`src/rtl/ib_vc_pkg.sv`:
```
// Shared flit type codes, FSM state type and flit-type helpers for the
// virtual-channel input buffer.
package ib_vc_pkg;

  localparam logic [1:0] FT_BODY = 2'b00;
  localparam logic [1:0] FT_HEAD = 2'b01;
  localparam logic [1:0] FT_TAIL = 2'b10;
  localparam logic [1:0] FT_HT   = 2'b11;

  typedef enum logic {ST_IDLE, ST_XFER} state_t;

  // A flit may start a packet only if it is a head or head+tail.
  function automatic logic opens_pkt(input logic [1:0] ft);
    return (ft != FT_BODY) && (ft != FT_TAIL);
  endfunction

  function automatic logic closes_pkt(input logic [1:0] ft);
    return (ft == FT_TAIL) || (ft == FT_HT);
  endfunction

endpackage

```
`src/rtl/ib_fifo.sv`:
```
// Synchronous FIFO with a combinational front-of-queue output; one instance
// per virtual channel.
module ib_fifo #(
  parameter int W     = 8,
  parameter int DEPTH = 4
) (
  input  logic         clk,
  input  logic         rst,
  input  logic         we,
  input  logic         re,
  input  logic [W-1:0] din,
  output logic [W-1:0] dout,
  output logic         empty,
  output logic         full
);

  localparam int AW = $clog2(DEPTH);
  localparam int CW = AW + 1;

  logic [W-1:0]  mem [DEPTH];
  logic [AW-1:0] wp;
  logic [AW-1:0] rp;
  logic [CW-1:0] count;
  logic          do_wr;
  logic          do_rd;

  assign empty = (count == '0);
  assign full  = (count == CW'(DEPTH));
  assign dout  = mem[rp];
  assign do_wr = we && !full;
  assign do_rd = re && !empty;

  always_ff @(posedge clk) begin
    if (do_wr) mem[wp] <= din;
  end

  // Pointers wrap naturally at DEPTH; count tracks simultaneous push/pop.
  always_ff @(posedge clk) begin
    if (rst) begin
      wp    <= '0;
      rp    <= '0;
      count <= '0;
    end else begin
      if (do_wr) wp <= wp + 1'b1;
      if (do_rd) rp <= rp + 1'b1;
      count <= count + CW'(do_wr) - CW'(do_rd);
    end
  end

endmodule

```
`src/rtl/ib_vc.sv`:
```
// Multi-VC switch input buffer: per-VC FIFOs, round-robin packet selection,
// one-hot output-port request and wormhole streaming under allocator ack.
module ib_vc
  import ib_vc_pkg::*;
#(
  parameter int DATAW = 32,
  parameter int NPORT = 5,
  parameter int DSTW  = 3,
  parameter int NVC   = 2,
  parameter int VCW   = 1,
  parameter int DEPTH = 4,
  parameter int FLITW = 2 + DSTW + DATAW
) (
  input  logic             clk,
  input  logic             rst,
  input  logic             vi,
  input  logic [VCW-1:0]   vci,
  input  logic [FLITW-1:0] pkti,
  output logic [NVC-1:0]   full,
  input  logic             ack,
  output logic [NPORT-1:0] req,
  output logic             vo,
  output logic [FLITW-1:0] pkto,
  output logic [VCW-1:0]   vco,
  output logic             err
);

  logic [NVC-1:0]   empty;
  logic [NVC-1:0]   we;
  logic [NVC-1:0]   re;
  logic [FLITW-1:0] front [NVC];

  state_t         state;
  logic [VCW-1:0] sel;
  logic [VCW-1:0] ptr;
  logic [VCW-1:0] cand;
  logic [VCW-1:0] pop_vc;
  logic           found;
  logic           pop;
  logic           idle_drop;
  logic           wr_err;
  logic [1:0]     cand_ft;
  logic [DSTW-1:0] cand_dst;
  logic [1:0]     sel_ft;

  // Writes to a full FIFO are refused even if it pops this cycle.
  for (genvar v = 0; v < NVC; v++) begin : g_vc
    assign we[v] = vi && (int'(vci) == v) && !full[v];
    assign re[v] = pop && (int'(pop_vc) == v);

    ib_fifo #(.W(FLITW), .DEPTH(DEPTH)) u_fifo (
      .clk   (clk),
      .rst   (rst),
      .we    (we[v]),
      .re    (re[v]),
      .din   (pkti),
      .dout  (front[v]),
      .empty (empty[v]),
      .full  (full[v])
    );
  end

  assign wr_err = vi && ((int'(vci) >= NVC) || full[vci]);

  // Round-robin scan starting one past the last served VC.
  always_comb begin
    found = 1'b0;
    cand  = '0;
    for (int i = 1; i <= NVC; i++) begin
      if (!found && !empty[(int'(ptr) + i) % NVC]) begin
        found = 1'b1;
        cand  = VCW'((int'(ptr) + i) % NVC);
      end
    end
  end

  assign cand_ft   = front[cand][FLITW-1 -: 2];
  assign cand_dst  = front[cand][DATAW +: DSTW];
  assign sel_ft    = front[sel][FLITW-1 -: 2];

  // A packet that cannot legally start is discarded one flit at a time.
  assign idle_drop = (state == ST_IDLE) && found &&
                     (!opens_pkt(cand_ft) || (int'(cand_dst) >= NPORT));

  assign vo     = (state == ST_XFER) && ack && !empty[sel];
  assign pkto   = vo ? front[sel] : '0;
  assign pop    = vo || idle_drop;
  assign pop_vc = (state == ST_XFER) ? sel : cand;

  // Packet-level FSM: choose a VC in IDLE, stream it in XFER until its tail.
  always_ff @(posedge clk) begin
    if (rst) begin
      state <= ST_IDLE;
      sel   <= '0;
      ptr   <= VCW'(NVC - 1);
      req   <= '0;
      vco   <= '0;
      err   <= 1'b0;
    end else begin
      if (wr_err) err <= 1'b1;
      case (state)
        ST_IDLE: begin
          if (found) begin
            sel <= cand;
            ptr <= cand;
            vco <= cand;
            if (idle_drop) begin
              err <= 1'b1;
            end else begin
              req   <= NPORT'(1) << cand_dst;
              state <= ST_XFER;
            end
          end
        end
        ST_XFER: begin
          if (vo && closes_pkt(sel_ft)) begin
            req   <= '0;
            state <= ST_IDLE;
          end
        end
      endcase
    end
  end

endmodule

```
`config.mk`:
```
export PLATFORM = asap7
export DESIGN_NAME = ib_vc
export DESIGN_NICKNAME = d
export VERILOG_FILES = /design/src/rtl/ib_vc_pkg.sv /design/src/rtl/ib_fifo.sv /design/src/rtl/ib_vc.sv
export SDC_FILE = /design/constraint.sdc
export NUM_CORES = 1
export LEC_CHECK = 0
export BUFFER_PORTS_ARGS = -buffer_cell BUFx4_ASAP7_75t_R
export CAP_MARGIN = 30
export CORE_AREA = 1 1 18.2 27
export CORNER = BC
export DETAILED_ROUTE_END_ITERATION = 10
export DIE_AREA = 0 0 19.2 28
export PLACE_DENSITY_LB_ADDON = 0.12
export SETUP_SLACK_MARGIN = 40.0
export SYNTH_ARGS = -nofsm -noshare
export SYNTH_HDL_FRONTEND = slang
export SYNTH_SLANG_ARGS = --single-unit
```
`constraint.sdc`:
```
# times in ps, capacitances in fF
create_clock -name clk -period 240 [get_ports clk]
set_clock_uncertainty 20 [all_clocks]
set_input_delay 24 -clock clk [delete_from_list [all_inputs] [get_ports clk]]
set_output_delay 24 -clock clk [all_outputs]
set_load 2 [all_outputs]
```
Word-level counts from Yosys, hierarchy flattened
Memories as Yosys holds them, arrays and structs flattened. A register that Yosys moved wholly into a read port is not among the register bits.
Index checks and enable logic that the tools add are counted.

storage, ports and cells
  memories = 2
  register bits = 23
  logic and storage cells = 121
  memory bits (writable) = 296
  output and inout bits = 47

memory list
  name                words  width  read ports  clocked after memory_dff  write ports  RTL line       RTL
  g_vc[0].u_fifo.mem  4      37     1           1                         1            ib_fifo.sv:20  logic [W-1:0] mem [DEPTH];
  g_vc[1].u_fifo.mem  4      37     1           1                         1            ib_fifo.sv:20

cells by class
  reduce and logical (&&, ||, !) cells = 33
  $add $sub $neg = 10
  shifts and indexed selects = 1
  magnitude comparators = 7
  muxes and demuxes = 42
  bitwise operators = 7
  equality and inequality tests = 8

operators by type and width
  operator                                                              number
  37-bit two-way mux                                                    7
  1-bit two-way mux                                                     26
  1-bit logical AND                                                     18
  5-bit two-way mux                                                     3
  5-bit one-hot mux with 2 select lines                                 1
  2-bit by 1-bit adder with 2-bit output, second input constant         4
  2-bit two-way mux                                                     4
  1-bit zero test                                                       7
  3-bit by 1-bit adder with 3-bit output                                2
  3-bit == test, second input constant                                  2
  3-bit zero test                                                       2
  2-bit by 3-bit < comparator with 1-bit output, second input constant  2
  2-bit != test, second input constant                                  3
  3-bit by 1-bit subtractor with 3-bit output                           2
  1-bit by 3-bit << shifter with 5-bit output, first input constant     1
  2-bit == test, second input constant                                  2
  2-bit >= comparator, second input constant                            2
  1-bit by 2-bit < comparator with 1-bit output, second input constant  2
  1-bit inverter with 2-bit output                                      2
  3-bit >= comparator, second input constant                            1
  1-bit logical OR                                                      3
  1-bit inverter                                                        3
  3-bit AND reduction                                                   1
  1-bit adder, second input constant                                    2
  5 further kinds                                                       6

Longest topological paths before layout
Gate-level depths: netlist (run 1).

  depth in word-level cells = 22
  depth in mapped cells = 11

Modules after synthesis
Synthesis (run 1) repeated with hierarchy kept, for this count alone.

unflattened totals
  cell total of the unflattened synthesis = 1868
  area total of the unflattened synthesis = 233.207 um^2

modules (own cells, without submodules)
  module   area each (um^2)  seq. area each (um^2)  cells each  times used
  ib_fifo  105.880           45.781                 822         2
  ib_vc    21.447            2.624                  224         1

Worst setup path after synthesis (run 1)
No wires, ideal clock.

  kind = reg-to-reg
  start = register (tool-made name)
  end = register req[4]
  stages on the path, launching flop included = 11
  path buffers = 3
  setup slack = -35.5 ps
  arrival = 241.6 ps
  cell sequence = DFFHQNx1 > BUFx6f > NAND2x1 > OA211x2 > OR4x1 > AO222x2 > BUFx6f > OA21x2 > BUFx6f > OR4x1 > AOI21x1

RTL lines
  element               RTL line      RTL
  end signal, assigned  ib_vc.sv:110  req <= NPORT'(1) << cand_dst;
  end, declared         ib_vc.sv:21   output logic [NPORT-1:0] req,

==> results of run 1 <==
where the power goes:
group / total (mW) / switching (mW) / leakage [nW] / internal, mW
sequential: 4.37 / 0.881 / 47.7 / 3.49
combinational: 5.46 / 2.23 / 180 / 3.24
clock: 1.57 / 0.756 / 7.29 / 0.817
layout make-up:
cell class / count / share of cell area [%]
flip-flops and latches: 323 / 30.66
well taps: 192 / 1.820
inverters: 172 / 2.465
clock inverters: 7 / 0.3176
clock buffers: 23 / 2.166
repair buffers: 523 / 21.25
multi-input cells: 1151 / 41.32
critical path, stage by stage (launching register included):
cell and delay (ps):
DFFHQNx1 44, INVx1 18, BUFx6f 21, OA211x2 39
OR3x1 20, OA211x2 29, BUFx4 21
layer usage:
layer / track usage (%) / wire length, um
M2: 26.92 / 2016
M3: 29.33 / 3168
M4: 1.499 / 417
M5: 1.988 / 97
M6: 0 / 0
M7: 0 / 0
worst paths after layout:
| check | from | to | slack (ps) |
|---|---|---|---|
| min reg2reg | g_vc[0].u_fifo.mem[2][14]$_DFFE_PP_ | g_vc[0].u_fifo.mem[2][14]$_DFFE_PP_ | 28 |
| min | pkti[32] | g_vc[1].u_fifo.mem[2][32]$_DFFE_PP_ | 0.8 |
| max reg2reg | flip-flop | g_vc[0].u_fifo.count[1]$_SDFF_PP0_ | -51 |
| max | flip-flop | pkto[2] | -75 |
flip-flops by register name, summed over array words and instances (netlist names), named ones only:
name and cells:
err 1, g_vc.u_fifo.count 6, g_vc.u_fifo.mem 296, g_vc.u_fifo.rp 4
g_vc.u_fifo.wp 4, ptr 1, req 5, sel 1
state 1
placed cells by master (no fill, tap or decap), types with 26 or more instances in the layout:
cell,instances
BUFx4f,26
BUFx4,53
AO21x1,368
OR3x1,56
NOR2x2,279
BUFx12f,67
INVx1,169
NAND2x1,116
DFFHQNx1,318
NOR2x1,61
BUFx2,153
BUFx6f,111
OA211x2,153
BUFx3,105
timing repair:
action | CTS | global route
setup buffers | 60 | 19
resized for setup | 357 | 101
hold buffers | 152 | 0
hold endpoints to repair | 319 | 0
endpoints found under the setup margin | 358 | 363
pin swaps | 82 | 40
cloned | 63 | 6
cell families after synthesis:
kind of cell | share of synthesized area, %
buffers and inverters | 8.168
DFF | 42.97
xor gates and xnor gates | 0.2195
and+or+nand+nor | 22.80
AOI/OAI and AO/OA | 25.84
==> flow_metrics.env, run 1 <==
export IMPL_ir_drop_mv=12.01
export IMPL_syn_cell_area_sq_um=219.2
export IMPL_die_area_sq_um=537.6
export IMPL_route_detailed_drc=0
export IMPL_critPathMaxFanout=28
export IMPL_synth_most_common_cell="AO21x1"
export IMPL_placedCellCount=2061
export IMPL_dieWidth_um=19.20
export IMPL_power_mw=11.40
export IMPL_grt_usage_pct=12.49
export IMPL_synthArstFlopShare_pct=0
export IMPL_synthToLayoutAreaGrowth_pct=40.32
export IMPL_max_freq_mhz=3172
export IMPL_gr_total_overflow=0
export IMPL_clock_sinks=323
export IMPL_nets=2230
export IMPL_max_cap_violations=0
export IMPL_max_slew_worst_pin_slew_ps=92.12
export IMPL_cts_made_buffers=17
export IMPL_finish_utilization_pct=69.10
export IMPL_rsz0062_at_grt="true"
export IMPL_multi_input_area_sq_um=127.1
export IMPL_path_clk_slew_ps=17
export IMPL_netlist_instances=1772
export IMPL_synth_top_cell_area_share_pct=42.97
export IMPL_grt_pass1_vias=15924
export IMPL_ys_warnings_count=1
export IMPL_grt_pass1_wl_mm=8.536
export IMPL_placed_area_sq_um=252.5
export IMPL_design_area_sq_um=307.6
export IMPL_ant_nets=0
export IMPL_pin_count=89
export IMPL_insertion_delay_ps=70
export IMPL_hold_path_depth=5
export IMPL_grt_max_degree=35
export IMPL_hold_ws_ps=0.8333
export IMPL_fillers=2207
export IMPL_synth_main_ff_cell="DFFHQNx1"
export IMPL_outcome="finished, violations left"
export IMPL_drt_vias_per_instance=7.187
export IMPL_period_minus_slack_ps=315.3
export IMPL_synth_cell_types=33
export IMPL_critical_path_class="reg -> out"
export IMPL_start_util_pct=49.25
export IMPL_rows=96
export IMPL_first_iter_violations=401
export IMPL_avgSynthCellArea_sq_um=0.1237
export IMPL_slew_headroom_pct=71.21
export IMPL_hold_viol_final=0
export IMPL_synth_area_top_cells="DFFHQNx1, AO21x1, NOR2x1"
export IMPL_setup_viol=284
export IMPL_gp_congestion=0.5464
export IMPL_dp_slack_ps=-39.87
export IMPL_num_vias=17185
export IMPL_cts_root_buf="BUFx8"
export IMPL_synth_seq_area_share_pct=42.97
export IMPL_drv_slew=0
export IMPL_drive_gt1_share_pct=48.39
export IMPL_synth_seq_cells=323
export IMPL_syn_nets=1814
export IMPL_drt_pass1_iterations=4
export IMPL_synth_area_leader_cell="DFFHQNx1"
export IMPL_worstRegToRegCells=11
export IMPL_synthTopCellsByCount="AO21x1, NOR2x1, DFFHQNx1, INVx1, OA211x2"
export IMPL_coreArea_sq_um=445.1
export IMPL_wl_mm=5.699
export IMPL_io_buffers=88
export IMPL_violations="setup timing"
export IMPL_cts_max_path_buffers=3
export IMPL_p_leak_nw=235.4
export IMPL_stdcell_count=2391
export IMPL_cellPowerDensity_mw_per_mm2=37080
export IMPL_hpwl_mm=3.184
export IMPL_period_share_pct=131.4
export IMPL_diodes=0
export IMPL_hold_class="in -> reg"
export IMPL_die_h_um=28
export IMPL_postLayoutSetupSlackWorst_ps=-75.30
export IMPL_wl_per_cell_um=2.384
export IMPL_htree_levels=1
export IMPL_regArea_sq_um=94.29
export IMPL_cp_data_required_time_ps=196
export IMPL_cp_end_kind="primary output"
export IMPL_arrival_ps=271
export IMPL_cts_tree="built"
export IMPL_critPathLaunchType="flip-flop"
export IMPL_setup_tns_ps=-5973
No activity file was read; power rests on OpenSTA's default activity.
==> run 2: changes to the inputs <==
--- a/config.mk
+++ b/config.mk
@@ -7,10 +7,12 @@
 export LEC_CHECK = 0
 export BUFFER_PORTS_ARGS = -buffer_cell BUFx4_ASAP7_75t_R
 export CAP_MARGIN = 30
-export CORE_AREA = 1 1 18.2 27
+export CELL_PAD_IN_SITES_DETAIL_PLACEMENT = 0
+export CELL_PAD_IN_SITES_GLOBAL_PLACEMENT = 1
+export CORE_AREA = 1 1 21.3 31.6
 export CORNER = BC
 export DETAILED_ROUTE_END_ITERATION = 10
-export DIE_AREA = 0 0 19.2 28
+export DIE_AREA = 0 0 22.3 32.6
 export PLACE_DENSITY_LB_ADDON = 0.12
 export SETUP_SLACK_MARGIN = 40.0
 export SYNTH_ARGS = -nofsm -noshare
==> run 2 against run 1 <==
Effect of this change:
- the flow still finishes with violations (setup timing)
- global-route usage is 2.5 points lower
- clock power is 3% higher
- count of clock-buffer cells in the layout increased by 6
- critical path depth grew 2
- sequential power about the same
- combinational power about the same
- critical path type unchanged
- largest cell class unchanged
- largest power group unchanged
==> flow_metrics.env, run 2 (synthesis results as in run 1) <==
export IMPL_hold_viol_final=0
export IMPL_hpwl_mm=3.483
export IMPL_gp_congestion=0.5354
export IMPL_setup_tns_ps=-6000
export IMPL_cp_buffers_inverters=4
export IMPL_top_regs="g_vc.u_fifo.mem x296, g_vc.u_fifo.count x6, req x5"
export IMPL_multi_input_area_sq_um=127.1
export IMPL_rows=113
export IMPL_grt_pass1_wl_mm=9.065
export IMPL_cp_cell_sequence="BUFx6f, BUFx12f, BUFx12f, NAND2x1, OA211x2, OR3x1, OA211x2, BUFx6f"
export IMPL_final_common_cell="AO21x1"
export IMPL_design_area_sq_um=311.3
export IMPL_grt_max_degree=39
export IMPL_cts_tree="built"
export IMPL_critPathTopFamily="buffers and inverters"
export IMPL_critical_path_class="reg -> out"
export IMPL_setup_viol=269
export IMPL_wl_per_cell_um=2.554
export IMPL_postLayoutSetupSlackWorst_ps=-78.04
export IMPL_dieWidth_um=22.30
export IMPL_cts_made_buffers=18
export IMPL_num_vias=17020
export IMPL_violations="setup timing"
export IMPL_drt_pass1_iterations=4
export IMPL_max_freq_mhz=3144
export IMPL_placedCellCount=2112
export IMPL_hold_ws_ps=7.848
export IMPL_critPathLaunchType="flip-flop"
export IMPL_grt_pass1_vias=15527
export IMPL_grt_usage_pct=10.01
export IMPL_cellPowerDensity_mw_per_mm2=36800
export IMPL_max_slew_worst_pin_slew_ps=83.78
export IMPL_largest_reg_flops=296
export IMPL_insertion_delay_ps=70
export IMPL_largest_register="g_vc.u_fifo.mem"
export IMPL_slowest_delay_ps=49
export IMPL_period_share_pct=132.5
export IMPL_gr_total_overflow=0
export IMPL_drive_gt1_share_pct=48.40
export IMPL_route_detailed_drc=0
export IMPL_synthToLayoutAreaGrowth_pct=42.00
export IMPL_cts_max_path_buffers=3
export IMPL_rsz0062_at_grt="true"
export IMPL_clock_sinks=323
export IMPL_stdcell_count=2451
export IMPL_ir_drop_mv=9.899
export IMPL_pin_count=89
export IMPL_p_leak_nw=239.2
export IMPL_diodes=0
export IMPL_drv_slew=0
export IMPL_io_buffers=88
export IMPL_period_minus_slack_ps=318.0
export IMPL_hold_class="in -> reg"
export IMPL_htree_levels=1
export IMPL_critPathMaxFanout=8
export IMPL_final_cell_mix="AO21x1, DFFHQNx1, NOR2x2"
export IMPL_critical_path_slowest_cell="DFFHQNx3"
export IMPL_regArea_sq_um=94.29
export IMPL_coreArea_sq_um=617.8
export IMPL_arrival_ps=274
export IMPL_first_iter_violations=416
export IMPL_wl_mm=6.260
export IMPL_placed_area_sq_um=255.4
export IMPL_max_cap_violations=0
export IMPL_nets=2255
export IMPL_slew_headroom_pct=73.82
export IMPL_outcome="finished, violations left"
export IMPL_die_area_sq_um=727.0
export IMPL_fillers=3094
export IMPL_ant_nets=0
export IMPL_cp_data_required_time_ps=196
export IMPL_power_mw=11.45
export IMPL_die_h_um=32.60
export IMPL_cts_root_buf="BUFx8"
export IMPL_cp_end_kind="primary output"
export IMPL_drt_vias_per_instance=6.944
export IMPL_start_util_pct=35.48
export IMPL_path_clk_slew_ps=15
run 2: what timing repair did:
item                                    CTS  global route
setup buffers                            51            31
cloned                                   62             7
endpoints found under the setup margin  359           362
endpoints found under the hold margin   317             0
hold buffers                            156             0
gates resized for setup                 376            85
pin swaps                                82            33
run 2: worst min-delay path: stages:
cell and delay (ps):
BUFx2 10, BUFx2 12, BUFx4 18, BUFx2 20, AO21x1 20
run 2: cell type report:
type                            instances  share of cell area [%]
Clock buffer                           29                   2.356
Clock inverter                          3                  0.1593
Timing Repair Buffer                  542                   21.80
Tap cell                              226                   2.117
Inverter                              172                   2.441
Multi-Input combinational cell       1156                   40.84
Sequential cell                       323                   30.29
run 2: power breakdown:
part | switching [mW] | internal (mW) | total [mW]
Clock | 0.754 | 0.853 | 1.61
Combinational | 2.24 | 3.25 | 5.49
Sequential | 0.868 | 3.49 | 4.36
Total | 3.86 | 7.59 | 11.5
run 2: path summary, 6_finish.rpt:
path	start	end	slack (ps)	cells after the start
setup / recovery	flip-flop	pkto[8]	-78	8
hold / removal	pkti[14]	g_vc[0].u_fifo.mem[3][14]$_DFFE_PP_	8	5
setup reg to reg	flip-flop	g_vc[1].u_fifo.count[0]$_SDFF_PP0_	-56	10
hold reg to reg	g_vc[0].u_fifo.rp[1]$_SDFFE_PP0P_	flip-flop	27	2
run 2: metrics by stage:
stage | setup slack (ps) | utilization, %
finish | -78.04 | 50.38
global route | -88.69 | 50.38
CTS | -79.55 | 49.14
detailed placement | -41.43 | 41.34
global placement | -40.17 | 41.34
floorplan | -35.31 | -
run 2: per-layer routing:
layer | up-vias | GRT usage, % | wire, um
M3 | 626 | 23.05 | 3367
M7 | - | 0 | 0
M2 | 9552 | 22.42 | 2499
M4 | 78 | 1.169 | 312
M5 | 0 | 1.237 | 81
M6 | 0 | 0 | 0
M1 | 6764 | - | -
==> run 3: changes to the inputs <==
--- a/config.mk
+++ b/config.mk
@@ -9,12 +9,14 @@
 export CAP_MARGIN = 30
 export CELL_PAD_IN_SITES_DETAIL_PLACEMENT = 0
 export CELL_PAD_IN_SITES_GLOBAL_PLACEMENT = 1
-export CORE_AREA = 1 1 21.3 31.6
+export CORE_AREA = 1 1 21.9 32.5
 export CORNER = BC
 export DETAILED_ROUTE_END_ITERATION = 10
-export DIE_AREA = 0 0 22.3 32.6
+export DIE_AREA = 0 0 22.9 33.5
 export PLACE_DENSITY_LB_ADDON = 0.12
 export SETUP_SLACK_MARGIN = 40.0
 export SYNTH_ARGS = -nofsm -noshare
 export SYNTH_HDL_FRONTEND = slang
+export SYNTH_HIERARCHICAL = 1
+export SYNTH_MINIMUM_KEEP_SIZE = 0
 export SYNTH_SLANG_ARGS = --single-unit
==> run 3 against run 2 <==
Effect of this change:
- the flow still finishes with violations (setup timing)
- wire length grew 0.21%
- first-iteration DRC count fell by 31%
- via count up 1.9%
- clock power barely moved
- die area up 5.5%
- worst hold slack got worse by 4.2 ps
- synthesized area grew 6.4%
==> flow_metrics.env, run 3 <==
export IMPL_synth_area_top_cells="DFFHQNx1, AO21x1, AO21x2"
export IMPL_die_area_sq_um=767.2
export IMPL_synthTopCellsByCount="DFFHQNx1, AO21x1, INVx1, NOR2x1, NAND2x1"
export IMPL_grt_usage_pct=9.368
export IMPL_cellPowerDensity_mw_per_mm2=37220
export IMPL_grt_pass1_wl_mm=9.052
export IMPL_cts_max_path_buffers=3
export IMPL_synthArstFlopShare_pct=0
export IMPL_insertion_delay_ps=68
export IMPL_synth_seq_cells=323
export IMPL_syn_cell_area_sq_um=233.2
export IMPL_max_cap_violations=0
export IMPL_diodes=0
export IMPL_largest_reg_flops=296
export IMPL_drv_slew=0
export IMPL_wl_mm=6.273
export IMPL_pin_count=89
export IMPL_cp_cell_sequence="BUFx3, NAND2x1, OA211x2, AO21x2, OR2x2, OA211x2, OR4x1, AO21x1, OA211x2, XNOR2x2, NOR2x2, FAx1, XNOR2x2, XNOR2x2, AND2x2"
export IMPL_p_leak_nw=212.5
export IMPL_fillers=3357
export IMPL_start_util_pct=35.72
export IMPL_critPathTopFamily="compound AO/OA/AOI/OAI gates"
export IMPL_gp_congestion=0.5538
export IMPL_path_clk_slew_ps=15
export IMPL_regArea_sq_um=94.33
export IMPL_drt_pass1_iterations=4
export IMPL_period_share_pct=159.8
export IMPL_route_detailed_drc=0
export IMPL_synth_top_cell_area_share_pct=40.39
export IMPL_arrival_ps=422
export IMPL_cp_buffers_inverters=1
export IMPL_cts_tree="built"
export IMPL_rows=116
export IMPL_drive_gt1_share_pct=45.19
export IMPL_clock_sinks=323
export IMPL_synthToLayoutAreaGrowth_pct=25.55
export IMPL_synth_most_common_cell="DFFHQNx1"
export IMPL_num_vias=17348
export IMPL_nets=2276
export IMPL_slowest_delay_ps=50
export IMPL_final_common_cell="DFFHQNx1"
export IMPL_drt_vias_per_instance=7.006
export IMPL_max_freq_mhz=2607
export IMPL_die_h_um=33.50
export IMPL_rsz0062_at_grt="true"
export IMPL_wl_per_cell_um=2.534
export IMPL_cts_made_buffers=18
export IMPL_period_minus_slack_ps=383.6
export IMPL_critPathLaunchType="flip-flop"
export IMPL_avgSynthCellArea_sq_um=0.1248
export IMPL_first_iter_violations=288
export IMPL_hpwl_mm=3.895
export IMPL_setup_tns_ps=-11266
export IMPL_final_cell_mix="DFFHQNx1, AO21x1, INVx1"
export IMPL_coreArea_sq_um=652.8
export IMPL_critPathMaxFanout=3
export IMPL_synth_main_ff_cell="DFFHQNx1"
export IMPL_postLayoutSetupSlackWorst_ps=-143.6
export IMPL_multi_input_area_sq_um=121.0
export IMPL_hold_ws_ps=3.664
export IMPL_cp_data_required_time_ps=279
export IMPL_gr_total_overflow=0
export IMPL_netlist_instances=1868
export IMPL_critical_path_class="reg -> reg"
export IMPL_cts_root_buf="BUFx8"
export IMPL_dieWidth_um=22.90
export IMPL_cp_end_kind="flip-flop"
export IMPL_io_buffers=88
export IMPL_finish_utilization_pct=44.85
export IMPL_violations="setup timing"
export IMPL_grt_max_degree=81
export IMPL_top_regs="g_vc.u_fifo/mem x296, g_vc.u_fifo/count x6, req x5"
export IMPL_syn_nets=1912
export IMPL_ant_nets=0
export IMPL_synth_seq_area_share_pct=40.39
export IMPL_ir_drop_mv=11.01
export IMPL_hold_class="in -> reg"
export IMPL_htree_levels=1
export IMPL_max_slew_worst_pin_slew_ps=128.5
export IMPL_setup_viol=353
export IMPL_synth_cell_types=31
export IMPL_largest_register="g_vc.u_fifo/mem"
export IMPL_critical_path_slowest_cell="DFFHQNx3"
export IMPL_outcome="finished, violations left"
export IMPL_grt_pass1_vias=15978
export IMPL_synth_area_leader_cell="DFFHQNx1"
export IMPL_slew_headroom_pct=59.86
export IMPL_ys_warnings_count=34
export IMPL_hold_viol_final=0
## run 3: cell count changes in the layout (fill, tap and decap cells not counted), sizes merged, moves of 32 or more
cell	previous run	this run
NAND2	125	157
BUF	571	527
OA211	154	91
AND2	15	54
AND3	20	126
NOR2	340	168
OR3	57	6
OA21	15	83
AO21	370	421
AOI21	12	78
## run 3: final timing paths
path                                   endpoint  slack [ps]                                from  cells after the start
min reg2reg  g_vc[1].u_fifo/mem[2][5]$_DFFE_PP_          24  g_vc[1].u_fifo/mem[2][5]$_DFFE_PP_                      2
max          g_vc[0].u_fifo/count[2]$_SDFF_PP0_        -144                           flip-flop                     15
max reg2reg  g_vc[0].u_fifo/count[2]$_SDFF_PP0_        -144                           flip-flop                     15
min          g_vc[1].u_fifo/mem[1][6]$_DFFE_PP_           4                             pkti[6]                      5
## run 3: through the flow
step	power (mW)	cells	cell area, sq um	setup WS, ps
2_1_floorplan	8.333	1868	239.3	-167.8
3_3_place_gp	9.033	2204	255.4	-143.7
4_1_cts	10.88	2457	288.2	-145.7
3_5_place_dp	9.050	2206	256.1	-146.8
5_1_grt	11.25	2476	292.8	-156.3
6_report	10.90	2476	292.8	-143.6
## run 3: logic make-up after synthesis
kind of cell             Yosys count  synth area share (%)
AO/OA/AOI/OAI                    680                 29.22
XOR/XNOR                          10                0.6877
adder cells (fa/ha/maj)            2                0.1751
buffers and inverters            331                 9.753
flip-flops                       323                 40.39
AND/OR/NAND/NOR                  522                 19.77
## run 3: cell type report
type,count,share of cell area [%]
timing repair buffer,498,18.89
inverter,177,2.699
clock buffer,29,2.475
multi-input combinational,1214,41.31
tap,232,2.311
sequential,323,32.22
clock inverter,3,0.08964
## run 3: tightest hold or removal path: stages
cell	delay [ps]
BUFx2	11
BUFx2	14
BUFx4	18
BUFx2	19
AO21x1	17
## run 3: power breakdown
| group | internal, mW | switching [mW] |
|---|---|---|
| Combinational | 3.07 | 1.98 |
| Sequential | 3.61 | 0.641 |
| Clock | 0.841 | 0.755 |
## run 3: metal layers
metal,global-route usage (%),wire length (um),vias to the layer above
M5,1.189,81,0
M1,-,-,6928
M3,21.74,3387,541
M6,0,0,0
M7,0,0,-
M2,20.87,2513,9817
M4,0.9925,290,62
## run 3: what timing repair did
| action | CTS | global route |
|---|---|---|
| hold endpoints to repair | 323 | 3 |
| setup buffers | 41 | 8 |
| endpoints found under the setup margin | 363 | 362 |
| resized for setup | 167 | 50 |
| pin swaps | 29 | 41 |
| gates cloned | 26 | 10 |
| hold buffers | 152 | 1 |
